$ cat src/rtl/instr_encoder_loader_if.sv
// Descriptor stream and instruction-memory write bus shared by the loader
// and whatever feeds it (a bring-up controller or a testbench).
interface instr_encoder_loader_if #(
  parameter int ADDR_W = 6
) ();
  logic              in_valid;
  logic              in_ready;
  logic [2:0]        in_kind;
  logic [2:0]        in_funct3;
  logic              in_funct7b5;
  logic [4:0]        in_rd;
  logic [4:0]        in_rs1;
  logic [4:0]        in_rs2;
  logic [20:0]       in_imm;
  logic              imem_we;
  logic [ADDR_W-1:0] imem_addr;
  logic [31:0]       imem_wdata;

  modport master (
    output in_valid, in_kind, in_funct3, in_funct7b5, in_rd, in_rs1, in_rs2, in_imm,
    input  in_ready, imem_we, imem_addr, imem_wdata
  );

  modport slave (
    input  in_valid, in_kind, in_funct3, in_funct7b5, in_rd, in_rs1, in_rs2, in_imm,
    output in_ready, imem_we, imem_addr, imem_wdata
  );
endinterface

$ cat src/rtl/instr_encoder_loader.sv
// Program loader: packs field-level descriptors into RV32I words (load, store,
// R-type, I-type ALU, branch, JAL) and writes them to consecutive
// instruction-memory words starting at 0. One registered write stage sits
// between the accept handshake and the memory strobe.
module instr_encoder_loader #(
  parameter int ADDR_W    = 6,
  parameter int MEM_WORDS = 64
) (
  input  logic                    clk,
  input  logic                    rst,
  input  logic                    start,
  input  logic                    finish,
  instr_encoder_loader_if.slave   bus,
  output logic [ADDR_W:0]         count,
  output logic                    busy,
  output logic                    done,
  output logic                    err
);

  typedef enum logic [2:0] {S_IDLE, S_ACCEPT, S_DRAIN, S_DONE, S_ERROR} state_t;

  localparam logic [2:0] K_LOAD   = 3'd0;
  localparam logic [2:0] K_STORE  = 3'd1;
  localparam logic [2:0] K_RTYPE  = 3'd2;
  localparam logic [2:0] K_ITYPE  = 3'd3;
  localparam logic [2:0] K_BRANCH = 3'd4;
  localparam logic [2:0] K_JAL    = 3'd5;

  localparam logic [ADDR_W:0] MEM_WORDS_C = (ADDR_W+1)'(MEM_WORDS);

  state_t              state_reg, state_next;
  // Words written and descriptors accepted always move together (an accept
  // produces exactly one write one cycle later), so a single counter serves both.
  logic [ADDR_W:0]     count_reg, count_next, count_inc;
  logic                we_reg, we_next;
  logic [ADDR_W-1:0]   addr_reg, addr_next;
  logic [31:0]         wdata_reg, wdata_next;

  logic                accept;
  logic                legal;
  logic [31:0]         enc_word;
  logic signed [20:0]  imm_s;
  logic                is_shift;

  assign imm_s     = bus.in_imm;
  assign is_shift  = (bus.in_funct3 == 3'b001) || (bus.in_funct3 == 3'b101);
  assign count_inc = count_reg + 1'b1;
  assign accept    = bus.in_valid && bus.in_ready;

  // Encode the current descriptor and decide whether its immediate fits the format.
  always_comb begin
    enc_word = 32'd0;
    legal    = 1'b0;
    case (bus.in_kind)
      K_LOAD: begin
        enc_word = {bus.in_imm[11:0], bus.in_rs1, bus.in_funct3, bus.in_rd, 7'b0000011};
        legal    = (imm_s >= -21'sd2048) && (imm_s <= 21'sd2047);
      end
      K_ITYPE: begin
        if (is_shift) begin
          enc_word = {1'b0, bus.in_funct7b5, 5'b00000, bus.in_imm[4:0], bus.in_rs1,
                      bus.in_funct3, bus.in_rd, 7'b0010011};
          legal    = (imm_s >= 21'sd0) && (imm_s <= 21'sd31);
        end else begin
          enc_word = {bus.in_imm[11:0], bus.in_rs1, bus.in_funct3, bus.in_rd, 7'b0010011};
          legal    = (imm_s >= -21'sd2048) && (imm_s <= 21'sd2047);
        end
      end
      K_STORE: begin
        enc_word = {bus.in_imm[11:5], bus.in_rs2, bus.in_rs1, bus.in_funct3,
                    bus.in_imm[4:0], 7'b0100011};
        legal    = (imm_s >= -21'sd2048) && (imm_s <= 21'sd2047);
      end
      K_RTYPE: begin
        enc_word = {1'b0, bus.in_funct7b5, 5'b00000, bus.in_rs2, bus.in_rs1,
                    bus.in_funct3, bus.in_rd, 7'b0110011};
        legal    = 1'b1;
      end
      K_BRANCH: begin
        enc_word = {bus.in_imm[12], bus.in_imm[10:5], bus.in_rs2, bus.in_rs1, bus.in_funct3,
                    bus.in_imm[4:1], bus.in_imm[11], 7'b1100011};
        legal    = (imm_s >= -21'sd4096) && (imm_s <= 21'sd4094) && !bus.in_imm[0];
      end
      K_JAL: begin
        enc_word = {bus.in_imm[20], bus.in_imm[10:1], bus.in_imm[11], bus.in_imm[19:12],
                    bus.in_rd, 7'b1101111};
        legal    = !bus.in_imm[0];
      end
      default: begin
        enc_word = 32'd0;
        legal    = 1'b0;
      end
    endcase
  end

  // Next-state and write-stage logic; start overrides everything else.
  always_comb begin
    state_next = state_reg;
    count_next = count_reg;
    we_next    = 1'b0;
    addr_next  = addr_reg;
    wdata_next = wdata_reg;
    if (start) begin
      state_next = S_ACCEPT;
      count_next = '0;
      addr_next  = '0;
    end else begin
      case (state_reg)
        S_ACCEPT: begin
          if (accept && !legal) begin
            state_next = S_ERROR;
          end else begin
            if (accept) begin
              we_next    = 1'b1;
              addr_next  = count_reg[ADDR_W-1:0];
              wdata_next = enc_word;
              count_next = count_inc;
            end
            if (finish || (accept && (count_inc >= MEM_WORDS_C)) || (count_reg >= MEM_WORDS_C))
              state_next = S_DRAIN;
          end
        end
        S_DRAIN: state_next = S_DONE;
        default: state_next = state_reg;
      endcase
    end
  end

  // State and write-stage registers.
  always_ff @(posedge clk) begin
    if (rst) begin
      state_reg <= S_IDLE;
      count_reg <= '0;
      we_reg    <= 1'b0;
      addr_reg  <= '0;
      wdata_reg <= 32'd0;
    end else begin
      state_reg <= state_next;
      count_reg <= count_next;
      we_reg    <= we_next;
      addr_reg  <= addr_next;
      wdata_reg <= wdata_next;
    end
  end

  // The strobe is masked during reset so an abort never lets a stale write through.
  assign bus.imem_we    = we_reg && !rst;
  assign bus.imem_addr  = addr_reg;
  assign bus.imem_wdata = wdata_reg;
  assign bus.in_ready   = (state_reg == S_ACCEPT) && (count_reg < MEM_WORDS_C);
  assign count          = count_reg;
  assign busy           = (state_reg == S_ACCEPT) || (state_reg == S_DRAIN);
  assign done           = (state_reg == S_DONE);
  assign err            = (state_reg == S_ERROR);

endmodule
$ cat src/flat_wrapper.sv
// flat-port wrapper written by rule: the top's interface ports become plain ports
module instr_encoder_loader_flat 
#(
  parameter int ADDR_W    = 6,
  parameter int MEM_WORDS = 64
)
  (clk, rst, start, finish, count, busy, done, err, bus_in_valid, bus_in_kind, bus_in_funct3, bus_in_funct7b5, bus_in_rd, bus_in_rs1, bus_in_rs2, bus_in_imm, bus_in_ready, bus_imem_we, bus_imem_addr, bus_imem_wdata);
  instr_encoder_loader_if #(.ADDR_W(ADDR_W)) bus_i ();
  input  logic clk;
  input  logic rst;
  input  logic start;
  input  logic finish;
  output logic [ADDR_W:0] count;
  output logic busy;
  output logic done;
  output logic err;
  input wire logic [$bits(bus_i.in_valid)-1:0] bus_in_valid;
  input wire logic [$bits(bus_i.in_kind)-1:0] bus_in_kind;
  input wire logic [$bits(bus_i.in_funct3)-1:0] bus_in_funct3;
  input wire logic [$bits(bus_i.in_funct7b5)-1:0] bus_in_funct7b5;
  input wire logic [$bits(bus_i.in_rd)-1:0] bus_in_rd;
  input wire logic [$bits(bus_i.in_rs1)-1:0] bus_in_rs1;
  input wire logic [$bits(bus_i.in_rs2)-1:0] bus_in_rs2;
  input wire logic [$bits(bus_i.in_imm)-1:0] bus_in_imm;
  output wire logic [$bits(bus_i.in_ready)-1:0] bus_in_ready;
  output wire logic [$bits(bus_i.imem_we)-1:0] bus_imem_we;
  output wire logic [$bits(bus_i.imem_addr)-1:0] bus_imem_addr;
  output wire logic [$bits(bus_i.imem_wdata)-1:0] bus_imem_wdata;
  assign bus_i.in_valid = bus_in_valid;
  assign bus_i.in_kind = bus_in_kind;
  assign bus_i.in_funct3 = bus_in_funct3;
  assign bus_i.in_funct7b5 = bus_in_funct7b5;
  assign bus_i.in_rd = bus_in_rd;
  assign bus_i.in_rs1 = bus_in_rs1;
  assign bus_i.in_rs2 = bus_in_rs2;
  assign bus_i.in_imm = bus_in_imm;
  assign bus_in_ready = bus_i.in_ready;
  assign bus_imem_we = bus_i.imem_we;
  assign bus_imem_addr = bus_i.imem_addr;
  assign bus_imem_wdata = bus_i.imem_wdata;
  instr_encoder_loader #(.ADDR_W(ADDR_W), .MEM_WORDS(MEM_WORDS)) u_core (.clk(clk), .rst(rst), .start(start), .finish(finish), .bus(bus_i), .count(count), .busy(busy), .done(done), .err(err));
endmodule
$ cat config.mk
export PLATFORM = asap7
export DESIGN_NAME = instr_encoder_loader_flat
export DESIGN_NICKNAME = d
export VERILOG_FILES = /design/src/rtl/instr_encoder_loader_if.sv /design/src/rtl/instr_encoder_loader.sv /design/src/flat_wrapper.sv
export SDC_FILE = /design/constraint.sdc
export NUM_CORES = 1
export LEC_CHECK = 0
export ABC_AREA = 1
export BUFFER_PORTS_ARGS = -buffer_cell BUFx3_ASAP7_75t_R
export CAP_MARGIN = 40
export CORE_MARGIN = 2
export CORE_UTILIZATION = 53
export CORNER = TC
export DETAILED_ROUTE_END_ITERATION = 16
export PLACE_DENSITY = 0.84
export SYNTH_ARGS = -nofsm -noshare
export SYNTH_HDL_FRONTEND = slang
export SYNTH_SLANG_ARGS = --single-unit
$ cat constraint.sdc
# times in ps, capacitances in fF
create_clock -name clk -period 350 [get_ports clk]
set_clock_uncertainty 15 [all_clocks]
set_input_delay 52.5 -clock clk [delete_from_list [all_inputs] [get_ports clk]]
set_output_delay 52.5 -clock clk [all_outputs]
set_load 0.5 [all_outputs]
$ cat asap7_excerpts/config.mk
# Excerpt of asap7/config.mk
# A value set with ?= is a default, which the design's own settings replace.
export DONT_USE_CELLS          = *x1p*_ASAP7* *xp*_ASAP7*
export DONT_USE_CELLS          += SDF* ICG*
export MIN_ROUTING_LAYER       ?= M2
export MIN_CLK_ROUTING_LAYER   ?= M4
export MAX_ROUTING_LAYER       ?= M7
$ cat asap7_excerpts/tech.lef
# Excerpt of asap7/lef/asap7_tech_1x_201209.lef
LAYER M1
  TYPE ROUTING ;
  DIRECTION VERTICAL ;
  PITCH 0.036 ;
  WIDTH 0.018 ;
END M1
LAYER M2
  TYPE ROUTING ;
  DIRECTION HORIZONTAL ;
  WIDTH 0.018 ;
  PITCH 0.045 0.036 ;
END M2
LAYER M3
  TYPE ROUTING ;
  DIRECTION VERTICAL ;
  PITCH 0.036 ;
  WIDTH 0.018 ;
END M3
LAYER M4
  TYPE ROUTING ;
  DIRECTION HORIZONTAL ;
  PITCH 0.048 ;
  WIDTH 0.024 ;
END M4
LAYER M5
  TYPE ROUTING ;
  DIRECTION VERTICAL ;
  PITCH 0.048 ;
  WIDTH 0.024 ;
END M5
LAYER M6
  TYPE ROUTING ;
  DIRECTION HORIZONTAL ;
  PITCH 0.064 ;
  WIDTH 0.032 ;
END M6
LAYER M7
  TYPE ROUTING ;
  DIRECTION VERTICAL ;
  PITCH 0.064 ;
  WIDTH 0.032 ;
  TYPE ROUTING ;
  DIRECTION VERTICAL ;
END M7
# Excerpt of asap7/lef/asap7sc7p5t_28_R_1x_220121a.lef
SITE asap7sc7p5t
  CLASS CORE ;
  SIZE 0.054 BY 0.270 ;
END asap7sc7p5t
$ cat asap7_excerpts/setRC.tcl
# Excerpt of asap7/setRC.tcl
# kohm/um and fF/um, for estimates until the routed wires are extracted.
set_layer_rc -layer M2 -resistance 4.62311E-02 -capacitance 1.84542E-01
set_layer_rc -layer M3 -resistance 3.63251E-02 -capacitance 1.53955E-01
set_layer_rc -layer M4 -resistance 2.03083E-02 -capacitance 1.89434E-01
set_layer_rc -layer M5 -resistance 1.93005E-02 -capacitance 1.71593E-01
set_layer_rc -layer M6 -resistance 1.18619E-02 -capacitance 1.76146E-01
set_layer_rc -layer M7 -resistance 1.25311E-02 -capacitance 1.47030E-01
set_wire_rc -signal -resistance 3.23151E-02 -capacitance 1.73323E-01
set_wire_rc -clock -resistance 5.13971E-02 -capacitance 1.44549E-01
$ cat asap7_excerpts/cells.lib
/* Parts of the Liberty data used for synthesis and timing (excerpt, values as in the source). It
   holds, for a selection of cell families, the type with the most total area after synthesis of the
   first run. Some cells of the worst setup path after layout of the first run are included. Delay
   tables are given for some arcs of that path. All files have the units and conditions of the
   first. Other cells, attributes and tables are omitted. */
/* asap7/lib/NLDM/asap7sc7p5t_AO_RVT_TT_nldm_211120.lib.gz */
library (asap7sc7p5t_AO_RVT_TT_nldm_211120) {
  delay_model : table_lookup;
  capacitive_load_unit (1,ff);
  leakage_power_unit : "1pW";
  time_unit : "1ps";
  voltage_unit : "1V";
  nom_temperature : 25;
  nom_voltage : 0.7;
  operating_conditions (PVT_0P7V_25C) {
    process : 1;
    temperature : 25;
    voltage : 0.7;
  }
  lu_table_template (delay_template_7x7_x1) {
    variable_1 : input_net_transition;
    variable_2 : total_output_net_capacitance;
  }
  cell (AOI21x1_ASAP7_75t_R) {
    area : 0.11664;
    leakage_power () {
      value : 126.959;
    }
    pin (Y) {
      direction : output;
      function : "(!A1 * !B) + (!A2 * !B)";
      timing () {
        related_pin : "A2";
        timing_sense : negative_unate;
        timing_type : combinational;
        cell_rise (delay_template_7x7_x1) {
          index_1 ("5, 10, 20, 40, 80, 160, 320");
          index_2 ("0.36, 0.72, 1.44, 2.88, 5.76, 11.52, 23.04");
          values ( \
            "8.81627, 10.2534, 13.0825, 18.6841, 29.846, 52.1161, 96.6249", \
            "10.205, 11.6247, 14.4887, 20.0967, 31.2791, 53.5571, 98.0454", \
            "12.4691, 14.1163, 17.1697, 22.8172, 33.9947, 56.2696, 100.784", \
            "15.6743, 17.6764, 21.3561, 27.8388, 39.3208, 61.6117, 106.311", \
            "20.0445, 22.7222, 27.3163, 35.4464, 48.9634, 72.4076, 117.14", \
            "26.1347, 29.6034, 35.6474, 46.218, 63.007, 91.2883, 138.723", \
            "35.3782, 39.8761, 47.9934, 61.3944, 83.2175, 118.549, 175.997" \
          );
        }
      }
    }
    pin (A1) {
      direction : input;
      capacitance : 1.11252;
    }
    pin (A2) {
      direction : input;
      capacitance : 0.963289;
    }
    pin (B) {
      direction : input;
      capacitance : 1.13437;
    }
  }
}
/* asap7/lib/NLDM/asap7sc7p5t_SEQ_RVT_TT_nldm_220123.lib */
library (asap7sc7p5t_SEQ_RVT_TT_nldm_220123) {
  cell (DFFHQNx1_ASAP7_75t_R) {
    area : 0.2916;
    leakage_power () {
      value : 229.737;
    }
    pin (QN) {
      direction : output;
      function : "IQN";
    }
    pin (CLK) {
      direction : input;
      capacitance : 0.474736;
    }
    pin (D) {
      direction : input;
      capacitance : 0.558822;
    }
    ff (IQN,IQNN) {
      clocked_on : "CLK";
      next_state : "!D";
    }
  }
}
/* asap7/lib/NLDM/asap7sc7p5t_SIMPLE_RVT_TT_nldm_211120.lib.gz */
library (asap7sc7p5t_SIMPLE_RVT_TT_nldm_211120) {
  lu_table_template (delay_template_7x7_x1) {
    variable_1 : input_net_transition;
    variable_2 : total_output_net_capacitance;
  }
  cell (AND3x1_ASAP7_75t_R) {
    area : 0.08748;
    pin (Y) {
      direction : output;
      function : "(A * B * C)";
      timing () {
        related_pin : "A";
        timing_sense : positive_unate;
        timing_type : combinational;
        cell_rise (delay_template_7x7_x1) {
          index_1 ("5, 10, 20, 40, 80, 160, 320");
          index_2 ("0.72, 1.44, 2.88, 5.76, 11.52, 23.04, 46.08");
          values ( \
            "21.9032, 25.6856, 32.1542, 43.9193, 66.7778, 112.209, 202.934", \
            "23.199, 27.0287, 33.423, 45.264, 68.1175, 113.545, 204.27", \
            "26.0651, 29.7847, 36.242, 48.0587, 70.9473, 116.391, 207.117", \
            "30.938, 34.7693, 41.3084, 53.1461, 75.9972, 121.454, 212.187", \
            "37.527, 41.366, 47.9587, 60.032, 83.1851, 128.678, 219.423", \
            "46.8281, 50.8046, 57.4809, 69.4922, 92.6312, 138.593, 229.408", \
            "59.5596, 63.9331, 70.9588, 83.0421, 106.127, 151.84, 243.007" \
          );
        }
      }
    }
    pin (A) {
      direction : input;
      capacitance : 0.589755;
    }
    pin (B) {
      direction : input;
      capacitance : 0.553015;
    }
    pin (C) {
      direction : input;
      capacitance : 0.55229;
    }
  }
  cell (NOR2x1_ASAP7_75t_R) {
    area : 0.08748;
    leakage_power () {
      value : 82.0628;
    }
    pin (Y) {
      direction : output;
      function : "(!A * !B)";
    }
    pin (A) {
      direction : input;
      capacitance : 1.00136;
    }
    pin (B) {
      direction : input;
      capacitance : 1.01718;
    }
  }
}
# ---- Word level (Yosys, flattened, before mapping)
# Index checks and enable logic that the tools add are counted.
dict set report word_totals {
  register_bits 49
  latchBits 0
  mem_bits_rw 0
  romBits 0
  inputBits 48
  output_inout_bits 50
  word_cells 67
  mem_count 0
}
dict set report classes {
  n_addsub 1
  n_mul 0
  div_mod_pow 0
  n_lt_le_gt_ge 9
  eq_ne 13
  n_shift 0
  muxes 9
  bitwise 3
  n_reduce_logical 26
}
# operator count
set ops {}
lappend ops {{32-bit one-hot mux with 6 select lines} 1}
lappend ops {{32-bit 2-to-1 mux} 1}
lappend ops {{21-bit by 1-bit >= comparator with 1-bit output, second input constant} 1}
lappend ops {{21-bit by 12-bit >= comparator with 1-bit output, second input constant} 1}
lappend ops {{21-bit by 13-bit >= comparator with 1-bit output, second input constant} 1}
lappend ops {{21-bit by 12-bit less-or-equal comparator with 1-bit output, second input constant} 1}
lappend ops {{21-bit by 13-bit less-or-equal comparator with 1-bit output, second input constant} 1}
lappend ops {{21-bit by 6-bit less-or-equal comparator with 1-bit output, second input constant} 1}
lappend ops {{7-bit >= comparator, second input constant} 2}
lappend ops {{3-bit by 2-bit == test with 1-bit output, second input constant} 4}
lappend ops {{3-bit == test, second input constant} 4}
lappend ops {{3-bit by 1-bit == test with 1-bit output, second input constant} 3}
lappend ops {{1-bit logical AND} 9}
lappend ops {{7-bit by 1-bit adder with 7-bit output, second input constant} 1}
lappend ops {{7-bit < comparator, second input constant} 1}
lappend ops {{3-bit 2-to-1 mux} 2}
lappend ops {{3-bit one-hot mux with 2 select lines} 1}
lappend ops {{1-bit one-hot mux with 5 select lines} 1}
lappend ops {{1-bit logical OR} 4}
lappend ops {{4-bit by 2-bit != test with 1-bit output, second input constant} 1}
lappend ops {{2-bit AND reduction} 2}
lappend ops {{4-bit AND reduction} 1}
lappend ops {{2-bit OR reduction} 2}
lappend ops {{4-bit OR reduction} 1}
lappend ops {{8 further kinds} 14}

# ---- Longest topological paths before layout
# Gate-level depths: netlist of the first run.
dict set report logic_depth {
  depth_word 10
  ltp_mapped 12
  depth_no_buf 10
}

# ---- Worst setup path before layout of the first run
# No wires, ideal clock.
dict set report synth_path {
  kind {register to register}
  start {register u_core.state_reg[0]}
  end {register u_core.wdata_reg[5], in the netlist u_core.bus.imem_wdata[5]}
  setup_time_ps 21.5
  arrival_time_ps 270.5
  required_ps 313.5
  setup_slack_ps 43.0
  stages_incl_launch_ff 9
  path_buffers 1
  synth_period_minus_slack_ps 307.0
  cell_sequence {DFFHQNx1 -> INVx1 -> AND3x1 -> AND3x1 -> INVx1 -> AO21x1 -> BUFx3 -> OR3x1 -> AOI21x1}
}
dict set report synth_via {
  elab_chain_len 6
}
# element line
set synth_rtl {}
lappend synth_rtl {{start, declared} instr_encoder_loader.sv:31} ;# state_t state_reg, state_next;
lappend synth_rtl {{start signal, assigned} instr_encoder_loader.sv:138} ;# state_reg <= state_next;
lappend synth_rtl {{3-bit by 1-bit == test with 1-bit output (*)} {instr_encoder_loader.sv:108, instr_encoder_loader.sv:150}}
lappend synth_rtl {{1-bit logical AND} instr_encoder_loader.sv:150} ;# assign bus.in_ready = (state_reg == S_ACCEPT) && (count_reg < MEM_WORDS_C);
lappend synth_rtl {{1-bit logical AND} instr_encoder_loader.sv:48} ;# assign accept = bus.in_valid && bus.in_ready;
lappend synth_rtl {{1-bit logical AND} instr_encoder_loader.sv:110} ;# if (accept && !legal) begin
lappend synth_rtl {{1-bit NOT (no source line)} --}
lappend synth_rtl {{4-bit AND reduction (no source line) (*)} --}
lappend synth_rtl {{end signal, assigned} instr_encoder_loader.sv:142} ;# wdata_reg <= wdata_next;
lappend synth_rtl {{end, declared} instr_encoder_loader.sv:37} ;# logic [31:0] wdata_reg, wdata_next;
# Every way passes the cells marked *; elsewhere a longest branch is shown, timed or not.
# A chain may end at the register's enable or synchronous reset.

# ---- Final worst setup path of the first run
dict set report layout_path {
  start {register u_core.state_reg[0]}
  end {register u_core.wdata_reg[3], in the netlist u_core.bus.imem_wdata[3]}
}
# Same word-level chain as after synthesis.

# ---- Cells and area after synthesis of the first run, for the excerpt's cell types
# cell count area_um2
set synth_cells_by_type {}
lappend synth_cells_by_type {DFFHQNx1 47 13.705}
lappend synth_cells_by_type {NOR2x1 47 4.112}
lappend synth_cells_by_type {AOI21x1 34 3.966}
lappend synth_cells_by_type {AND3x1 14 1.225}
lappend synth_cells_by_type {{types not in the excerpt (28)} 226 19.391}
lappend synth_cells_by_type {total 368 42.399}

# ---- Slew, load and delay along the final worst setup path of the first run
# Extracted parasitics: loads include the wires, and delays are computed at the effective capacitance, not at the whole load.
dict set report layout_path_start {
  kind {register to register}
  launch_clock_arrival_ps 56.5
}
# cell arc edges wire_delay_in_ps input_slew_ps fanout load_fF arc_delay_ps out_arrival_ps
set layout_arcs {}
lappend layout_arcs {DFFHQNx1 CLK->QN rise->fall 0.0 42.0 3 1.99 64.7 121.2}
lappend layout_arcs {INVx1 A->Y fall->rise 0.1 29.5 3 2.65 23.2 144.6}
lappend layout_arcs {AND3x1 A->Y rise->rise 0.3 30.2 2 1.80 33.8 178.7}
lappend layout_arcs {AND3x1 A->Y rise->rise 0.3 22.6 3 3.16 37.9 216.8}
lappend layout_arcs {OA21x2 B->Y rise->rise 0.4 34.6 2 2.80 31.6 248.8}
lappend layout_arcs {NAND2x2 B->Y rise->fall 0.2 18.4 2 2.48 12.0 261.0}
lappend layout_arcs {BUFx6f A->Y fall->fall 0.1 15.0 23 34.13 29.4 290.5}
lappend layout_arcs {INVx4 A->Y fall->rise 13.1 63.5 10 10.67 32.0 335.7}
lappend layout_arcs {NAND2x1 B->Y rise->fall 0.9 41.6 1 1.02 14.7 351.3}
lappend layout_arcs {AOI21x1 A2->Y fall->rise 0.1 16.9 1 0.79 13.6 365.0}
dict set report layout_capture {
  arrival_time_ps 365.0
  required_ps 376.9
  setup_slack_ps 11.9
}

==> results.md, run 1 <==
- Result of the run: complete, no violations
- Slowest cell delay on critical path: roughly 65 ps
- Detail-routed via count per cell: roughly 6.2
- RSZ-0062 raised after global routing: false
- Post-Synthesis Mean Instance Area: between 0.1 and 0.15 um^2
- Pin count of the biggest net entering global routing: 26
- Post-synthesis sequential element count: between 40 and 50
- Fraction of layout cells with a size suffix above 1: 0.324
- DRT antenna net count: 0
- Crit-path most repeated cell: AND3x1
- Detailed-routing wirelength on M2: about 370 um
- Pwr/cell area: 6020 nW/um^2
- Fin. max-slew vios: 0
- Critical Setup Path Class: flip-flop to flip-flop
- Hold Crit Start: bus_in_rd[2]
- Clock insertion delay at the later pin of the skew report: roughly 58 ps
- H-tree lvl count: 2
- Hold violation total from the final report: 0
- Startpoint class of the critical path: flip-flop
- Weighted congestion reported at the end of routability-driven placement: between 0.5 and 0.6
- Number of global-route vias before repair: approximately 3,200
- Area Overhead vs Synth: 24.7%
- Initial standard-cell utilization of the core: 0.554
- Final wirelength: 979 um
- Number of antenna repair diodes: 0
- Post-synthesis sequential area ratio: 0.323
- Actual slew at the worst max-slew pin: 84.1 ps
- Hold crit path type: primary input to flip-flop
- Clock transition at the registers of the reported paths: between 40 and 50 ps
- CP Data Required Time: roughly 380 ps
- Critical-path cell with the highest stage delay: DFFHQNx1
- IO Port Bufs: 97
- Max FFs per register: 30
- CTS Sinks: 47
- Post-DP HPWL: 820 um
- Num ports: 98
- # Post-CTS Setup Buffers: 0
- Die footprint: 168 um^2
- Type of destination of the critical path: flip-flop
- Proportion of netlist area held by the largest area contributor: 0.323
- Crit path DAT: 365 ps
- M4 WL: between 100 and 150 um
- Library cell occupying the most area in the post-synthesis netlist: DFFHQNx1
- Number of setup violations in the final report: 0
- Final Critical Period: 338 ps
- TritonCTS Buffers: 5
- Highest clock rate: 2960 MHz
- LEAKAGE: ~51 nW
- Overall Global Routing Usage: 0.0704
- Global-route wire length before repair: 1550 um
- Cell chain of the critical path: INVx1 -> AND3x1 -> AND3x1 -> OA21x2 -> NAND2x2 -> BUFx6f -> INVx4 -> NAND2x1 -> AOI21x1
- Area contributors post-synth: DFFHQNx1 (32%), NOR2x1 (9.7%), AOI21x1 (9.4%)
- Final critical-path share of the clock period: 0.966
- First-pass iteration count of the detailed router: 3
- Post-layout util: 0.691
- Combined area of all synthesized cells: about 42 um^2
- Syn Nets: approximately 420
- GRT Residual Overflow: 0
- Crit Path Max Fanout: 23
- Vias: around 3,300
- Number of warnings printed during yosys synthesis: 1
- Total DRC errors in the routed layout: 0
- Placement row count: 32
- Placed Cells incl. Taps: around 520
- Placeable core region: ~77 um^2
- Maximum root-to-sink buffer count: 2
- Initial detailed-routing violation count: a little over 90
- Relative slew slack: 0.737
- Maximum capacitance violations: 0
- CP bufs+invs: 3
- Post-layout instance count excluding filler cells: ~530
- Crit. Startpoint: u_core.state_reg[0]
- Post-layout net count: ~520
- Largest vdd supply drop: between 0.002 and 0.003 V
- Launching point of the worst reg2reg path: u_core.state_reg[0]
- Post-synthesis instance total: ~370
- Routed length per placed instance: roughly 1.8 um
- Detail Route M3 WL: approximately 430 um
- Clock Tree Root: BUFx2
- Vertical die dimension: around 13 um
- DIE WIDTH: approximately 13 um
- TNS Setup: 0 ps
- Number of distinct standard cells referenced by the synthesized netlist: 32
- TritonCTS clock tree: built
- Cell family with the largest share of critical-path delay: simple AND/OR/NAND/NOR gates
[metal layers]
layer  global-route usage  vias to the layer above
M7                      0                        -
M6                      0                        0
M5                 0.0273                        4
M4                 0.0290                       66
M3                  0.135                      185
M2                  0.152                     1702
M1                      -                     1372
[stage by stage]
step	setup slack [ps]	total power [mW]	hold WS [ps]	area, um^2
floorplan	43.0	0.217	36.5	42.4
global placement	4.66	0.241	37.5	52.1
detailed placement	2.00	0.241	38.3	52.1
CTS	20.0	0.320	7.79	52.9
global route	1.47	0.327	7.02	52.9
finish	11.9	0.319	8.22	52.9
[logic make-up after synthesis]
| group | after synthesis | synth area share |
|---|---|---|
| XOR/XNOR | 2 | 0.00757 |
| flip-flops | 47 | 0.323 |
| AND/OR/NAND/NOR | 110 | 0.250 |
| AO/OA/AOI/OAI | 106 | 0.285 |
| buffers and inverters | 103 | 0.134 |
[Yosys cell counts (all sizes together)]
master / instances
XOR2: 2
AO32: 9
INV: 87
AND2: 3
AO22: 6
BUF: 16
AND3: 15
AOI21: 34
AOI211: 1
OR3: 3
OA21: 16
AOI22: 1
OAI21: 21
AND4: 3
DFFHQN: 47
OR4: 2
OAI22: 4
NOR2: 47
NAND2: 31
AO21: 13
NOR3: 3
NAND3: 3
AO221: 1
[timing repair]
item / 4_1_cts / 5_1_grt
endpoints found under the hold margin: 1 / 0
gates resized for setup: 0 / 0
setup endpoints to repair: 0 / 0
hold buffers: 1 / 0
[power by group]
group / internal, mW / switching (mW) / leakage [nW] / total (mW)
Clock: 0.0297 / 0.0544 / 0.853 / 0.0841
Sequential: 0.161 / 0.00170 / 10.3 / 0.163
Combinational: 0.0323 / 0.0388 / 39.5 / 0.0712
Total: 0.224 / 0.0949 / 50.7 / 0.319
[cells in the final DEF (no fill, tap or decap), types with 3 or more instances in the layout]
master / count
OA21x2: 16
AND4x1: 3
AND3x1: 14
OAI22x1: 4
INVx1: 83
AO21x1: 12
AO32x1: 9
DFFHQNx1: 47
BUFx2: 6
NAND3x1: 3
OAI21x1: 21
NOR3x1: 3
NOR2x1: 47
AOI21x1: 34
AND2x2: 3
NAND2x2: 8
AO22x1: 6
BUFx3: 106
OR3x1: 3
NAND2x1: 23
[final cells by class]
class | instances | area (um^2)
Multi-Input combinational cell | 218 | 23.0
Sequential cell | 47 | 13.7
Clock inverter | 2 | 0.175
Tap cell | 64 | 1.87
Inverter | 87 | 3.91
Clock buffer | 6 | 0.569
Timing Repair Buffer | 109 | 9.64
Fill cell | 445 | 23.6
[worst min-delay path: cells and delay by family]
family | cells | cell delay (ps)
compound gates | 3 | 29
buf+inv | 2 | 21
[path summary, 6_finish.rpt]
kind                                             endpoint  slack [ps]  cells past startpoint
worst max-delay path             u_core.bus.imem_wdata[3]          12                      9
worst min register to register  u_core.bus.imem_wdata[23]          36                      1
worst min-delay path             u_core.bus.imem_wdata[9]           8                      5
worst max register to register   u_core.bus.imem_wdata[3]          12                      9
No activity file was read; power rests on OpenSTA's default activity.
==> inputs of run 2 (changes only) <==
CTS_CLUSTER_DIAMETER = 8   (was default)
REMOVE_ABC_BUFFERS = 1   (was default)
==> run 2 against run 1 <==
  * Cell area is 2.2% higher
  * Critical path depth is the same
  * Flip-flop and latch count unchanged
  * Total power is 7.6% higher
==> results.md, run 2 (synthesis results as in run 1) <==
- Maximum root-to-sink buffer count: 2 (unchanged)
- Hold crit path type: primary input to flip-flop (unchanged)
- Pin count of the biggest net entering global routing: 33 (was 26)
- Pwr/cell area: 6340 nW/um^2 (was 6020 nW/um^2)
- Detail Route M3 WL: 419 um (was 432 um)
- TritonCTS Buffers: 5 (unchanged)
- Max FFs per register: 30 (unchanged)
- GRT Residual Overflow: 0 (unchanged)
- IO Port Bufs: 97 (unchanged)
- Routed length per placed instance: 1.77 um (was 1.84 um)
- H-tree lvl count: 2 (unchanged)
- Total DRC errors in the routed layout: 0 (unchanged)
- Weighted congestion reported at the end of routability-driven placement: 0.553 (was 0.582)
- First-pass iteration count of the detailed router: 4 (was 3)
- TNS Setup: 0 ps (unchanged)
- M4 WL: 149 um (was 107 um)
- Fraction of layout cells with a size suffix above 1: 0.333 (was 0.324)
- Cell chain of the critical path: INVx1 -> AND3x2 -> AND3x2 -> OA21x2 -> NAND2x2 -> BUFx10 -> INVx5 -> NAND2x1 -> AOI21x1 (was INVx1 -> AND3x1 -> AND3x1 -> OA21x2 -> NAND2x2 -> BUFx6f -> INVx4 -> NAND2x1 -> AOI21x1)
- Final critical-path share of the clock period: 0.984 (was 0.966)
- TritonCTS clock tree: built (unchanged)
- Hold violation total from the final report: 0 (unchanged)
- Die footprint: 168 um^2 (unchanged)
- Number of global-route vias before repair: 3,263 (was 3,232)
- DIE WIDTH: 12.9 um (unchanged)
- Critical-path cell with the highest stage delay: DFFHQNx1 (unchanged)
- Overall Global Routing Usage: 0.0690 (was 0.0704)
- Detail-routed via count per cell: 6.14 (was 6.25)
- Clock transition at the registers of the reported paths: 51 ps (was 46 ps)
- Crit-path most repeated cell: AND3x2 (was AND3x1)
- # Post-CTS Setup Buffers: 0 (unchanged)
- Number of antenna repair diodes: 0 (unchanged)
- Clock insertion delay at the later pin of the skew report: 61 ps (was 58 ps)
- Maximum capacitance violations: 0 (unchanged)
- Result of the run: complete, no violations (unchanged)
- Fin. max-slew vios: 0 (unchanged)
- Cell family with the largest share of critical-path delay: simple AND/OR/NAND/NOR gates (unchanged)
- Vias: 3,290 (was 3,329)
- Initial standard-cell utilization of the core: 0.554 (unchanged)
- Post-layout util: 0.706 (was 0.691)
- Highest clock rate: 2900 MHz (was 2960 MHz)
- DRT antenna net count: 0 (unchanged)
- CTS Sinks: 47 (unchanged)
- Crit Path Max Fanout: 32 (was 23)
- Startpoint class of the critical path: flip-flop (unchanged)
- Crit path DAT: 374 ps (was 365 ps)
- Area Overhead vs Synth: 27.5% (was 24.7%)
- CP bufs+invs: 3 (unchanged)
- Clock Tree Root: BUFx2 (unchanged)
- Leading cell type in the layout, fill and taps excluded: BUFx3 (unchanged)
- Number of setup violations in the final report: 0 (unchanged)
- Initial detailed-routing violation count: 29 (was 92)
- Placement row count: 32 (unchanged)
- Actual slew at the worst max-slew pin: 59.0 ps (was 84.1 ps)
- Commonest non-fill, non-tap cells in the layout: BUFx3 (106), INVx1 (83), NOR2x1 (47), DFFHQNx1 (47), AOI21x1 (34) (unchanged)
- RSZ-0062 raised after global routing: false (unchanged)
- Critical Setup Path Class: flip-flop to flip-flop (unchanged)
- Type of destination of the critical path: flip-flop (unchanged)
- Filler instances: 406 (was 445)
- Worst Slack Setup Final: 5.60 ps (was 11.9 ps)
- LEAKAGE: 52.2 nW (was 50.7 nW)
- CP Data Required Time: 380 ps (was 377 ps)
- Worst Setup Slack post-DPL: 0.0175 ps (was 2.00 ps)
- Uppermost routed layer: M5
- Post-layout net count: 519 (was 516)
- Relative slew slack: 0.816 (was 0.737)
- Placeable core region: 76.5 um^2 (unchanged)
- Reg-to-reg setup timing slack: 6 ps (was 12 ps)
- Vertical die dimension: 12.9 um (unchanged)
- Slowest cell delay on critical path: 66 ps (was 65 ps)
- Detailed-routing wirelength on M2: 318 um (was 367 um)
- Final wirelength: 951 um (was 979 um)
- Num ports: 98 (unchanged)
- Final Critical Period: 344 ps (was 338 ps)
- Largest vdd supply drop: 0.00328 V (was 0.00254 V)
- Global-route wire length before repair: 1520 um (was 1550 um)
- Post-DP HPWL: 823 um (was 820 um)
## run 2: cell count changes in the layout (fill, tap and decap cells not counted)
cell          before  now
BUFx2              6    7
INVx3              2    1
BUFx24             0    1
BUFx6f             2    3
CKINVDCx5p33       0    2
AND3x1            14   12
AND3x2             1    3
INVx4              1    0
## run 2: worst register-to-register path: stages, from the launching register on
cell and delay, ps:
DFFHQNx1 66, INVx1 24, AND3x2 42, AND3x2 38, OA21x2 31, NAND2x2 13
BUFx10 33, INVx5 40, NAND2x1 16, AOI21x1 13
## run 2: routing by layer
layer / vias to the layer above / track usage
M3: 196 / 0.133
M2: 1662 / 0.132
M1: 1378 / -
M7: - / 0
M5: 0 / 0.0283
M4: 54 / 0.0464
M6: 0 / 0
## run 2: where the power goes
group | total [mW] | switching, mW | internal [mW]
clock | 0.108 | 0.0608 | 0.0475
combinational | 0.0711 | 0.0382 | 0.0328
sequential | 0.163 | 0.00175 | 0.161
total | 0.343 | 0.101 | 0.242
## run 2: repair_timing
action                                 in CTS  in global routing
resized for setup                           0                  3
endpoints found under the hold margin       6                  0
hold buffers                                2                  0
setup endpoints to repair                   0                 10
## run 2: stage by stage
step                      instance area (um^2)  cells  total power, mW  hold WS, ps
after floorplan                           40.6    352            0.212         32.2
after global placement                    52.4    526            0.240         37.9
after detailed placement                  52.4    526            0.241         37.9
after CTS                                 54.0    536            0.343         1.88
after global routing                      54.0    536            0.351         2.36
final                                     54.0    536            0.343         4.14
## run 2: path summary, 6_finish.rpt
path | end | startpoint | cells after the start
max reg2reg | u_core.bus.imem_wdata[12] | u_core.state_reg[0] | 9
max | u_core.bus.imem_wdata[12] | u_core.state_reg[0] | 9
min | u_core.bus.imem_wdata[8] | bus_in_rd[1] | 5
min reg2reg | u_core.bus.imem_wdata[21] | u_core.bus.imem_wdata[21] | 1
## run 2: final cells by class
| cell class | count | area (um^2) | area share |
|---|---|---|---|
| multi-input combinational | 218 | 23.1 | 0.426 |
| clock inverter | 2 | 0.642 | 0.0119 |
| clock buffer | 6 | 0.802 | 0.0148 |
| sequential | 47 | 13.7 | 0.254 |
| inverter | 87 | 3.92 | 0.0726 |
| tap | 64 | 1.87 | 0.0345 |
| timing repair buffer | 112 | 10.1 | 0.186 |
==> inputs of run 3 (changes only) <==
CELL_PAD_IN_SITES_DETAIL_PLACEMENT = 1   (was default)
CELL_PAD_IN_SITES_GLOBAL_PLACEMENT = 2   (was default)
CORE_UTILIZATION = 32   (was 53)
PLACE_DENSITY = default   (was 0.84)
PLACE_DENSITY_LB_ADDON = 0.05   (was default)
==> run 3 against run 2 <==
  * Setup slack gained 17 ps
  * Maximum frequency increased by 5.2%
  * Flip-flop and latch count is the same
  * Clock-buffer cell count increased by 2
  * Cell area shrank 0.49%
  * Global-route usage decreased by 1.3 points
  * Critical path depth decreased by 1
  * Combinational power about the same
  * Sequential power about the same
  * Cell count rose by 3.4%
  * Die area is 44% higher
  * Critical path type unchanged
==> results.md, run 3 (synthesis results as in run 1) <==
- RSZ-0062 raised after global routing: false (unchanged)
- TritonCTS Buffers: 5 (unchanged)
- Result of the run: complete, no violations (unchanged)
- Die footprint: 241 um^2 (was 168 um^2)
- CTS Sinks: 47 (unchanged)
- Detail Route M3 WL: 464 um (was 419 um)
- Worst Slack Setup Final: 22.8 ps (was 5.60 ps)
- Largest vdd supply drop: 0.00215 V (was 0.00328 V)
- Sw Share: 0.279 (was 0.294)
- Reg-to-reg setup timing slack: 23 ps (was 6 ps)
- Number of gates resized after cts: 0 (unchanged)
- Power Internal: 238 uW (was 242 uW)
- Pwr/cell area: 6130 nW/um^2 (was 6340 nW/um^2)
- Filler instances: 897 (was 406)
- IO Port Bufs: 97 (unchanged)
- Maximum root-to-sink buffer count: 2 (unchanged)
- Total DRC errors in the routed layout: 0 (unchanged)
- DRT antenna net count: 0 (unchanged)
- Clock group share of total power: 0.288 (was 0.316)
- Placeable core region: 130 um^2 (was 76.5 um^2)
- Detailed-routing wirelength on M2: 436 um (was 318 um)
- Weighted congestion reported at the end of routability-driven placement: 0.531 (was 0.553)
- First-pass iteration count of the detailed router: 2 (was 4)
- CTS Hold Buffers Added: 1 (was 2)
- Number of global-route vias before repair: 3,388 (was 3,263)
- Length in cells of the worst reg-to-reg path: 8 (was 9)
- Overall Global Routing Usage: 0.0564 (was 0.0690)
- LEAKAGE: 51.3 nW (was 52.2 nW)
- Placement row count: 42 (was 32)
- Highest clock rate: 3060 MHz (was 2900 MHz)
- Initial standard-cell utilization of the core: 0.327 (was 0.554)
- GRT Residual Overflow: 0 (unchanged)
- TritonCTS clock tree: built (unchanged)
- Pin count of the biggest net entering global routing: 30 (was 33)
- Final Critical Period: 327 ps (was 344 ps)
- Commonest non-fill, non-tap cells in the layout: BUFx3 (106), INVx1 (83), NOR2x1 (47), DFFHQNx1 (47), AOI21x1 (34) (unchanged)
- Proportion of power drawn by combinational gates: 0.215 (was 0.207)
- Worst Setup Slack post-DPL: 13.5 ps (was 0.0175 ps)
- Global-route wire length before repair: 1750 um (was 1520 um)
- Fin. max-slew vios: 0 (unchanged)
- Crit Path Max Fanout: 29 (was 32)
- Leading cell type in the layout, fill and taps excluded: BUFx3 (unchanged)
- Number of antenna repair diodes: 0 (unchanged)
- Number of setup violations in the final report: 0 (unchanged)
- Post-DP HPWL: 909 um (was 823 um)
- Fraction of layout cells with a size suffix above 1: 0.326 (was 0.333)
- Detail-routed via count per cell: 5.95 (was 6.14)
- Vertical die dimension: 15.5 um (was 12.9 um)
- Final standard cell area without fillers: 53.8 um^2 (was 54.0 um^2)
- Critical path destination: u_core.bus.imem_wdata[7] (was u_core.bus.imem_wdata[12])
- Hold Crit Start: start (was bus_in_rd[1])
- Sequential cell fraction of total power: 0.497 (was 0.476)
- Power Total: 330 uW (was 343 uW)
- Hold crit path type: primary input to flip-flop (unchanged)
- Post-layout util: 0.414 (was 0.706)
- Crit path DAT: 360 ps (was 374 ps)
- Clock Tree Root: BUFx4 (was BUFx2)
- Clock transition at the registers of the reported paths: 27 ps (was 51 ps)
- Post-layout instance count excluding filler cells: 554 (was 536)
- CP Data Required Time: 383 ps (was 380 ps)
- Relative slew slack: 0.726 (was 0.816)
- Launching point of the worst reg2reg path: u_core.state_reg[0] (unchanged)
- Max FFs per register: 30 (unchanged)
- Sw power: 91.8 uW (was 101 uW)
- Actual slew at the worst max-slew pin: 87.8 ps (was 59.0 ps)
- # Post-CTS Setup Buffers: 0 (unchanged)
- Crit. Startpoint: u_core.state_reg[0] (unchanged)
- H-tree lvl count: 2 (unchanged)
- Count of cells along the worst hold path: 3 (was 5)
- Endpoint of the worst-slack reg-to-reg timing path: u_core.bus.imem_wdata[7] (was u_core.bus.imem_wdata[12])
- Placed Cells incl. Taps: 545 (was 526)
- Area Overhead vs Synth: 26.9% (was 27.5%)
- Hold violation total from the final report: 0 (unchanged)
- Clock insertion delay at the later pin of the skew report: 59 ps (was 61 ps)
- Initial detailed-routing violation count: 33 (was 29)
- DIE WIDTH: 15.5 um (was 12.9 um)
- Startpoint class of the critical path: flip-flop (unchanged)
- Num ports: 98 (unchanged)
- Final critical-path share of the clock period: 0.935 (was 0.984)
- Placed cell area: 52.9 um^2 (was 52.4 um^2)
- Maximum capacitance violations: 0 (unchanged)
- Critical Setup Path Class: flip-flop to flip-flop (unchanged)
- Vias: 3,295 (was 3,290)
- Post-layout net count: 517 (was 519)
- Final wirelength: 1070 um (was 951 um)
- M4 WL: 126 um (was 149 um)
- Routed length per placed instance: 1.94 um (was 1.77 um)
- Type of destination of the critical path: flip-flop (unchanged)
[run 3: through the flow]
| stage | hold WS, ps | setup TNS (ps) |
|---|---|---|
| 2_1_floorplan | 32.2 | -1479 |
| 3_3_place_gp | 38.1 | 0 |
| 3_5_place_dp | 38.3 | 0 |
| 4_1_cts | 0.221 | 0 |
| 5_1_grt | 0.891 | 0 |
| 6_report | 2.61 | 0 |
[run 3: per-layer routing]
layer,track usage,share of wire,up-vias
M1,-,-,1374
M2,0.117,0.41,1721
M3,0.102,0.43,152
M4,0.0392,0.12,48
M5,0.0187,0.042,0
M6,0,0,0
M7,0,0,-
[run 3: worst max-delay path: stages, from the launching register on]
cell	delay, ps
DFFHQNx1	61
INVx1	24
AND3x1	45
AND3x1	43
OA21x2	33
NAND2x2	17
BUFx10	35
AO21x1	30
NOR2x1	10
[run 3: worst min-delay path by stage]
| stage | to |
|---|---|
| 3_5_place_dp | u_core.bus.imem_wdata[11] |
| 6_report | u_core.bus.imem_wdata[5] |
| 2_1_floorplan | u_core.bus.imem_wdata[12] |
| 5_1_grt | u_core.bus.imem_wdata[5] |
| 4_1_cts | u_core.bus.imem_wdata[5] |
| 3_3_place_gp | u_core.bus.imem_wdata[31] |
[run 3: cell type report]
| cell class | instances | area, um^2 | share of cell area |
|---|---|---|---|
| Timing Repair Buffer | 110 | 9.84 | 0.183 |
| Sequential cell | 47 | 13.7 | 0.255 |
| Clock buffer | 8 | 0.860 | 0.0160 |
| Inverter | 87 | 3.91 | 0.0726 |
| Multi-Input combinational cell | 218 | 23.0 | 0.428 |
| Tap cell | 84 | 2.45 | 0.0455 |
[run 3: power by group through the flow]
stage	clock network [mW]	registers, mW	logic (mW)
2_1_floorplan	0	0.170	0.0413
4_1_cts	0.0982	0.164	0.0720
5_1_grt	0.103	0.164	0.0752
6_report	0.0950	0.164	0.0709
3_3_place_gp	0	0.171	0.0715
3_5_place_dp	0	0.171	0.0717
